## src/rtl/commutation_sequencer.sv

```systemverilog
// Six-step commutation sequencer with dead time and shadowed period update.
// Optional STEP_COUNT_EN adds stepCntO, a wrapping count of step advances.
module commutation_sequencer #(
  parameter int PERIOD_W   = 16,
  parameter int DEAD_TICKS = 2
) (
  input  logic                clk50mhzI,
  input  logic                rst,
  input  logic                tick1mhzI,
  input  logic                runI,
  input  logic                dirI,
  input  logic [PERIOD_W-1:0] periodI,
  input  logic                cfgValidI,
  output logic                cfgReadyO,
  output logic [2:0]          phaseHiO,
  output logic [2:0]          phaseLoO,
  output logic [2:0]          stepO,
  output logic                stepPulseO,
  output logic                busyO
`ifdef STEP_COUNT_EN
  ,
  output logic [15:0]         stepCntO
`endif
);

  typedef enum logic [1:0] {
    IDLE  = 2'd0,
    DRIVE = 2'd1,
    DEAD  = 2'd2
  } state_t;

  localparam logic [PERIOD_W-1:0] DEAD_LD = PERIOD_W'(DEAD_TICKS);
  localparam logic [PERIOD_W-1:0] ONE     = PERIOD_W'(1);
  localparam logic [PERIOD_W-1:0] PER_RST = PERIOD_W'(1000);

  state_t              state_q, state_d;
  logic [2:0]          step_q, step_d;
  logic [PERIOD_W-1:0] cnt_q, cnt_d;
  logic [PERIOD_W-1:0] per_q, per_d;
  logic [PERIOD_W-1:0] shd_q, shd_d;
  logic                full_q, full_d;
  logic                pulse_q, pulse_d;
  logic                boundary;
  logic                adv;
  logic [2:0]          step_nxt;
`ifdef STEP_COUNT_EN
  logic [15:0]         scnt_q, scnt_d;
`endif

  always_ff @(posedge clk50mhzI) begin
    if (rst) begin
      state_q <= IDLE;
      step_q  <= 3'd0;
      cnt_q   <= '0;
      per_q   <= PER_RST;
      shd_q   <= '0;
      full_q  <= 1'b0;
      pulse_q <= 1'b0;
`ifdef STEP_COUNT_EN
      scnt_q  <= 16'd0;
`endif
    end else begin
      state_q <= state_d;
      step_q  <= step_d;
      cnt_q   <= cnt_d;
      per_q   <= per_d;
      shd_q   <= shd_d;
      full_q  <= full_d;
      pulse_q <= pulse_d;
`ifdef STEP_COUNT_EN
      scnt_q  <= scnt_d;
`endif
    end
  end

  always_comb begin
    if (dirI) begin
      step_nxt = (step_q == 3'd0) ? 3'd5 : step_q - 3'd1;
    end else begin
      step_nxt = (step_q == 3'd5) ? 3'd0 : step_q + 3'd1;
    end
  end

  always_comb begin
    state_d  = state_q;
    step_d   = step_q;
    cnt_d    = cnt_q;
    per_d    = per_q;
    shd_d    = shd_q;
    full_d   = full_q;
    pulse_d  = 1'b0;
    boundary = 1'b0;
    adv      = 1'b0;
    unique case (1'b1)
      (state_q == IDLE): begin
        if (runI) begin
          state_d  = DRIVE;
          boundary = 1'b1;
        end
      end
      (state_q == DRIVE): begin
        if (!runI) begin
          state_d = DEAD;
          cnt_d   = DEAD_LD;
        end else if (tick1mhzI) begin
          if (cnt_q == ONE) begin
            state_d = DEAD;
            cnt_d   = DEAD_LD;
          end else begin
            cnt_d = cnt_q - ONE;
          end
        end
      end
      (state_q == DEAD): begin
        if (tick1mhzI) begin
          if (cnt_q == ONE) begin
            if (runI) begin
              state_d  = DRIVE;
              step_d   = step_nxt;
              boundary = 1'b1;
              adv      = 1'b1;
            end else begin
              state_d = IDLE;
            end
          end else begin
            cnt_d = cnt_q - ONE;
          end
        end
      end
      default: state_d = IDLE;
    endcase
    // Shadow is only consumed if it was full before this cycle's transfer
    if (boundary) begin
      pulse_d = 1'b1;
      if (full_q) begin
        per_d  = shd_q;
        cnt_d  = shd_q;
        full_d = 1'b0;
      end else begin
        cnt_d = per_q;
      end
    end
    if (cfgValidI && !full_q) begin
      shd_d  = (periodI == '0) ? ONE : periodI;
      full_d = 1'b1;
    end
  end

`ifdef STEP_COUNT_EN
  assign scnt_d   = adv ? scnt_q + 16'd1 : scnt_q;
  assign stepCntO = scnt_q;
`endif

  always_comb begin
    phaseHiO = 3'b000;
    phaseLoO = 3'b000;
    if (state_q == DRIVE) begin
      case (step_q)
        3'd0:    begin phaseHiO = 3'b001; phaseLoO = 3'b010; end
        3'd1:    begin phaseHiO = 3'b001; phaseLoO = 3'b100; end
        3'd2:    begin phaseHiO = 3'b010; phaseLoO = 3'b100; end
        3'd3:    begin phaseHiO = 3'b010; phaseLoO = 3'b001; end
        3'd4:    begin phaseHiO = 3'b100; phaseLoO = 3'b001; end
        3'd5:    begin phaseHiO = 3'b100; phaseLoO = 3'b010; end
        default: begin phaseHiO = 3'b000; phaseLoO = 3'b000; end
      endcase
    end
  end

  assign stepO      = step_q;
  assign stepPulseO = pulse_q;
  assign busyO      = (state_q != IDLE);
  assign cfgReadyO  = ~full_q;

endmodule

```

## config.mk

```make
export PLATFORM = asap7
export DESIGN_NAME = commutation_sequencer
export DESIGN_NICKNAME = d
export VERILOG_FILES = /design/src/rtl/commutation_sequencer.sv
export SDC_FILE = /design/constraint.sdc
export NUM_CORES = 1
export LEC_CHECK = 0
export ABC_CLOCK_PERIOD_IN_PS = 359
export BUFFER_PORTS_ARGS = -buffer_cell BUFx3_ASAP7_75t_R
export CORE_MARGIN = 1.5
export CORE_UTILIZATION = 64
export CORNER = BC
export CTS_CLUSTER_DIAMETER = 40
export DETAILED_ROUTE_END_ITERATION = 16
export PLACE_DENSITY_LB_ADDON = 0.2
export RECOVER_POWER = 25
export SKIP_CTS_REPAIR_TIMING = 1
export SYNTH_ARGS = -nofsm -noshare
export SYNTH_HDL_FRONTEND = slang
export SYNTH_SLANG_ARGS = --single-unit
```

## constraint.sdc

```tcl
# times in ps, capacitances in fF
create_clock -name clk50mhzI -period 359 [get_ports clk50mhzI]
set_input_delay 71.8 -clock clk50mhzI [delete_from_list [all_inputs] [get_ports clk50mhzI]]
set_output_delay 71.8 -clock clk50mhzI [all_outputs]
set_load 1 [all_outputs]
```

==> summary.md, run 1 <==
| Metric | Value |
|---|---|
| Setup crit start kind | flip-flop |
| Max Clk Rate | 3700 MHz |
| Placer congestion estimate | 0.596 |
| FF-to-FF Start | cnt_q[11] |
| Max FO, Critical Path | 11 |
| Setup violations, final | 0 |
| Worst-margin pin slew | 105 ps |
| Sequential area share after synthesis | 34.0% |
| Clk Latency, worst-skew pair | 45 ps |
| Total wire length | 907 um |
| Die Y | 11.6 um |
| First-pass GRT wire length | 1460 um |
| Setup ws final | 88.5 ps |
| Yosys cell types | 39 |
| Leading post-synthesis cells by cell area | DFFHQNx1, NAND2x1, OA211x2, AO21x1, AND3x1 |
| Cts bufs inserted | 5 |
| Simple-gate share of the synthesized area | 26.8% |
| Peak supply drop | 2.84 mV |
| Critical path cell sequence | INVx1, AND2x2, AND3x1, BUFx3 |
| Initial Utilization | 66.1% |
| Post-synth top area share | 34.0% |
| # rows | 31 |
| HP Class | input port to flip-flop |
| Power, Total | 548 uW |
| Worst reg2reg path depth | 6 |
| P_leak | 30.9 nW |
| DRC Markers | 0 |
| Vias in the first global route | 3136 |
| Slowest CP cell | DFFHQNx1 |
| Yosys top cell by area | DFFHQNx1 |
| Nets | 408 |
| Post-route ant nets | 0 |
| Grt ovf | 0 |
| Final TNS setup | 0 ps |
| CTS tree | done |
| Complex-gate fraction of the synthesized area | 29.4% |
| DR iter-0 viols | 116 |
| Area share of fa/ha/maj cells after synthesis | 0% |
| CP endpoint kind | primary output |
| Layout cell share with drive strength beyond 1 | 31.6% |
| Final Critical Period | 270 ps |
| CORE AREA | 71.4 um^2 |
| Sink Count | 55 |
| Final hold viol count | 0 |
| Ports | 34 |
| P&R area growth vs syn | 6.08% |
| Syn_nets | 394 |
| Clock-pin transition on the worst setup and hold timing paths | 38 ps |
| R2R Setup Slk | 92 ps |
| Ys Warns | 1 |
| Cell count after synthesis | 372 |
| Slew headroom | 67.1% |
| Maxcap violations | 0 |
| Synth Cell Area | 47.2 um^2 |
| Die area | 134 um^2 |
| Drt wl/cell | 2.02 um |
| Overall Global Routing Usage | 8.11% |
| FF-to-FF End | cnt_q[14] |
| Critical path arrival | 199 ps |
| Slowest cell delay on critical path | 65 ps |
| Clock Path Buffers | 2 |
| Critical Path End | phaseLoO[1] |
| Req. time, crit path | 287 ps |
| Main combinational cell family by area after synthesis | compound AO/OA/AOI/OAI gates |
| CP Class | flip-flop to primary output |
| Root Driver | BUFx2 |
| Pwr dens | 10900 nW/um^2 |
| FF+latch count, synth | 55 |
| HPWL Detailed | 658 um |
| Unrepaired setup endpoints after global routing | no |
| Via-to-Cell Ratio | 7.73 |
| Post-synthesis xor/xnor area fraction | 1.70% |
| H-Tree Level Count | 2 |
| Pre-antenna DRT Iters | 4 |
| Largest net degree at the start of global routing | 41 |
| Fin util | 70.2% |
| Launch point of the critical path | state_q[0] |
| Mean Syn Cell Area | 0.127 um^2 |
| Status | completed |
| Port buffer count | 33 |
| Post-place setup slack | 102 ps |
| Period utilization | 75.3% |
| Antenna cells | 0 |
| DIE WIDTH | 11.6 um |
| Clock Skews | 5.24 ps |
| Slew Limit Fails | 0 |
| DR vias | 3462 |
[per-layer routing]
| layer | track usage [%] | wire [um] | vias to the layer above | share of wire [%] |
|---|---|---|---|---|
| M5 | 2.56 | 39 | 0 | 4.3 |
| M2 | 17.9 | 332 | 1813 | 37 |
| M3 | 16.7 | 446 | 237 | 49 |
| M1 | - | - | 1365 | - |
| M6 | 0 | 0 | 0 | 0 |
| M7 | 0 | 0 | - | 0 |
| M4 | 2.07 | 88 | 47 | 9.7 |
[flip-flops by register name (all words and copies together), names as in the netlist]
register / cells
stepO: 3
cnt_q: 16
shd_q: 16
full_q: 1
state_q: 2
stepPulseO: 1
per_q: 16
[cell type report]
cell class | instances | area (um^2)
clock buffers | 5 | 0.365
repair buffers | 36 | 3.12
flip-flops and latches | 55 | 16.0
inverters | 28 | 1.22
multi-input cells | 260 | 27.1
fillers | 375 | 21.3
clock inverters | 2 | 0.423
well taps | 62 | 1.81
[synthesized netlist by cell type]
cell / number
NAND2x2: 1
AO21x1: 33
BUFx4: 1
AND5x2: 1
XNOR2x2: 3
OR2x2: 10
NOR2x1: 11
AO211x2: 1
BUFx4f: 1
BUFx2: 19
AO22x1: 3
AO221x2: 2
BUFx6f: 6
AND4x2: 4
AO221x1: 6
AND5x1: 5
NAND2x1: 48
AO222x2: 1
DFFHQNx1: 55
AO33x2: 1
AND3x1: 25
OR3x1: 9
OA211x2: 28
OA31x2: 3
AOI221x1: 1
OAI21x1: 8
OA21x2: 12
NAND3x1: 1
BUFx3: 2
AOI21x1: 9
OR4x1: 2
AO32x1: 10
AND2x2: 11
INVx1: 28
OR5x1: 2
XOR2x2: 2
AOI211x1: 2
AND4x1: 4
OR2x6: 1
[stage by stage]
step	hold slack (ps)	cells	cell area, um^2
2_1_floorplan	42.9	372	47.2
3_3_place_gp	44.5	441	49.5
3_5_place_dp	44.6	441	49.5
4_1_cts	39.6	448	50.3
5_1_grt	37.5	448	50.1
6_report	39.7	448	50.1
[power by group]
group          internal [mW]  switching [mW]
registers              0.257          0.0218
logic                 0.0834          0.0838
clock network         0.0248          0.0776
[worst max-delay path, delay by kind of cell, from the launching register on]
family | cells | cell delay (ps)
flops | 1 | 65
simple gates | 2 | 51
buf+inv | 2 | 35
[worst min path at each step]
| stage | from | end | slack, ps | depth (start not counted) |
|---|---|---|---|---|
| 6_report | runI | state_q[0] | 40 | 2 |
| 5_1_grt | runI | state_q[0] | 37 | 2 |
| 4_1_cts | runI | state_q[0] | 40 | 2 |
| 3_5_place_dp | per_q[12] | per_q[12] | 45 | 2 |
| 3_3_place_gp | per_q[12] | per_q[12] | 44 | 2 |
| 2_1_floorplan | per_q[12] | per_q[12] | 43 | 2 |
[layout by cell type, fill, tap and decap left out]
cell	synthesis	routed
AND2x2	11	11
AND3x1	25	25
AND4x1	4	5
AND4x2	4	3
AND5x1	5	6
AO211x2	1	1
AO21x1	33	33
AO221x1	6	6
AO221x2	2	2
AO222x2	1	1
AO22x1	3	3
AO32x1	10	10
AO33x2	1	1
AOI211x1	2	2
AOI21x1	9	9
AOI221x1	1	1
BUFx2	19	7
BUFx3	2	34
CKINVDCx6p67	0	1
DFFHQNx1	55	55
INVx1	28	28
INVx3	0	1
NAND2x1	48	48
NAND2x2	1	1
NAND3x1	1	1
NOR2x1	11	11
OA211x2	28	28
OA21x2	12	12
OA31x2	3	3
OAI21x1	8	8
OR2x2	10	10
OR2x6	1	1
OR3x1	9	9
OR4x1	2	2
OR5x1	2	2
XNOR2x2	3	3
XOR2x2	2	2
[cell families after synthesis]
| family | Yosys count |
|---|---|
| AOI/OAI and AO/OA | 120 |
| xor gates and xnor gates | 5 |
| buffers and inverters | 57 |
| DFF | 55 |
| and+or+nand+nor | 135 |
No activity file was read; power rests on OpenSTA's default activity.
==> inputs of run 2 (changes only) <==
ABC_AREA = 1   (was not set)
ABC_CLOCK_PERIOD_IN_PS = 282   (was 359)
CORE_UTILIZATION = 60   (was 64)
clock period = 282 ps   (was 359 ps; I/O delays follow)
==> summary.md, run 2 <==
| Metric | Value |
|---|---|
| Post-route ant nets | 0 (unchanged) |
| Overall Global Routing Usage | 7.18% (-0.93 points) |
| HP Class | input port to flip-flop |
| Layout cell share with drive strength beyond 1 | 28.2% (-3.4 points) |
| Unrepaired setup endpoints after global routing | no |
| CTS tree | done |
| Clock Path Buffers | 2 (unchanged) |
| Fin util | 67.9% (-2.2 points) |
| Port buffer count | 33 (unchanged) |
| Post-place setup slack | 35.5 ps (-66.3 ps) |
| HPWL Detailed | 661 um (+0.46%) |
| CP Class | flip-flop to flip-flop |
| Clock-pin transition on the worst setup and hold timing paths | 38 ps (about the same) |
| Final Cell Area | 55.9 um^2 (+12%) |
| P&R area growth vs syn | 8.92% |
| Cts bufs inserted | 5 (unchanged) |
| Placer congestion estimate | 0.528 (-11%) |
| Grt ovf | 0 (unchanged) |
| Slew Limit Fails | 0 (unchanged) |
| Synth Cell Area | 51.3 um^2 (+8.6%) |
| Setup violations, final | 0 (unchanged) |
| Die Y | 12.2 um (+5.7%) |
| Setup ws final | 29.9 ps (-58.6 ps) |
| CORE AREA | 82.3 um^2 (+15%) |
| FF+latch count, synth | 55 (unchanged) |
| Most frequent cells in the layout | DFFHQNx1, OAI21x1, NAND2x1, INVx1, NOR2x1 |
| Syn_nets | 441 (+12%) |
| DR iter-0 viols | 108 (-6.9%) |
| Cell count after synthesis | 419 (+13%) |
| Total wire length | 852 um (-6.1%) |
| Storage cell area | 16.0 um^2 (unchanged) |
| Pwr dens | 23000 nW/um^2 (+110%) |
| DR vias | 3324 (-4.0%) |
| Post-synth top area share | 31.3% (-2.7 points) |
| Final hold viol count | 0 (unchanged) |
| Clock Skews | 4.61 ps (-0.631 ps) |
| Drt wl/cell | 1.66 um (-18%) |
| Multi-input gate area | 31.2 um^2 (+15%) |
| Worst-margin pin slew | 109 ps (+3.72 ps) |
| Critical path arrival | 286 ps (+88 ps) |
| Max Clk Rate | 3970 MHz |
| Ports | 34 (unchanged) |
| CP endpoint kind | flip-flop |
| Initial Utilization | 62.4% (-3.8 points) |
| Ys Warns | 1 (unchanged) |
| Leading post-synthesis cells by cell area | DFFHQNx1, OAI21x1, NAND2x1, NOR2x1, NOR2x2 |
| Post-synth top cells | DFFHQNx1, OAI21x1, NAND2x1, INVx1, NOR2x1 |
| Maxcap violations | 0 (unchanged) |
| Req. time, crit path | 316 ps (+29 ps) |
| DIE WIDTH | 12.2 um (+5.7%) |
| Most used flip-flop cell after synthesis | DFFHQNx1 |
| Count leader, synth | DFFHQNx1 |
| Sequential area share after synthesis | 31.3% (-2.7 points) |
| Die area | 150 um^2 (+12%) |
| Status | completed |
| Most common cell after layout, fill and taps aside | DFFHQNx1 |
| Period utilization | 89.4% |
| Max FO, Critical Path | 16 (+5) |
| Vias in the first global route | 3191 (+1.8%) |
| P_leak | 34.2 nW (+11%) |
| Post-DP Area | 55.3 um^2 (+12%) |
| Top flop regs | cnt_q (16), per_q (16), shd_q (16) |
| DRC Markers | 0 (unchanged) |
| Final Critical Period | 252 ps |
| Root Driver | BUFx2 |
| Mean Syn Cell Area | 0.122 um^2 (-3.6%) |
| H-Tree Level Count | 2 (unchanged) |
| Via-to-Cell Ratio | 6.48 (-16%) |
| Setup crit start kind | flip-flop |
| Slew headroom | 65.9% (-1.2 points) |
| WHS | 23.5 ps (-16.3 ps) |
| Largest net degree at the start of global routing | 24 (-41%) |
| Inst Count DP | 505 (+15%) |
| Sink Count | 55 (unchanged) |
| Non-Filler Instances | 513 (+15%) |
| Peak supply drop | 5.49 mV (+93%) |
| Antenna cells | 0 (unchanged) |
| Fill cell count | 460 (+23%) |
| Final TNS setup | 0 ps (unchanged) |
| Power, Total | 1.29 mW (+130%) |
| Yosys top cell by area | DFFHQNx1 |
| Asr flop ratio synth | 0% (unchanged) |
| Pre-antenna DRT Iters | 2 (-2) |
| Yosys cell types | 26 (-33%) |
| First-pass GRT wire length | 1430 um (-1.8%) |
| # rows | 33 (+6.5%) |
| Clk Latency, worst-skew pair | 45 ps (about the same) |
| Nets | 468 (+15%) |
==> run 2: cell count changes after synthesis, sizes merged, moves of 10 or more <==
cell / before / now
AND3: 25 / 9
AOI21: 9 / 19
INV: 28 / 52
NOR2: 11 / 70
OA211: 28 / 15
OAI21: 8 / 54
XOR2: 2 / 12
==> run 2: logic make-up (layout without fill, tap and decap cells) <==
family	Yosys count	in the layout	synth area share (%)
XOR/XNOR	13	13	4.06
buffers and inverters	73	101	7.99
AND/OR/NAND/NOR	153	153	30.1
AO/OA/AOI/OAI	125	125	26.6
flip-flops	55	55	31.3
==> run 2: final cells by class <==
cell class,instances,area share (%)
clock buffer,6,0.861
clock inverter,2,0.339
inverter,52,4.20
multi-input combinational,291,55.8
sequential,55,28.7
tap,66,3.44
timing repair buffer,41,6.68
==> run 2: worst paths after layout <==
path / from / end / slack (ps) / depth (start not counted)
setup / recovery: state_q[1] / cnt_q[5] / 30 / 9
hold / removal: periodI[0] / shd_q[0] / 23 / 3
setup reg to reg: state_q[1] / cnt_q[5] / 30 / 9
hold reg to reg: per_q[8] / per_q[8] / 47 / 2
==> run 2: power breakdown <==
part / leakage, nW / switching (mW) / internal [mW]
registers: 8.75 / 0.0597 / 0.377
logic: 25.0 / 0.422 / 0.287
clock network: 0.451 / 0.101 / 0.0390
total: 34.2 / 0.583 / 0.703
==> run 2: per-layer routing <==
metal  part of all wire (%)  up-vias  routed length, um  track usage, %
M1                        -     1401                  -               -
M2                       40     1790                337            15.7
M3                       51      109                435            15.3
M4                      6.0       24                 51            1.62
M5                      3.2        0                 27            1.94
M6                        0        0                  0               0
M7                        0        -                  0               0
==> run 2: critical path, cell delays in order (launching register included) <==
cell and delay [ps]:
DFFHQNx1 61, INVx1 12, NOR2x1 23, INVx1 15, AO21x1 23, NOR2x1 14
AOI21x1 24, INVx4 36, NOR2x1 18, NOR2x1 9
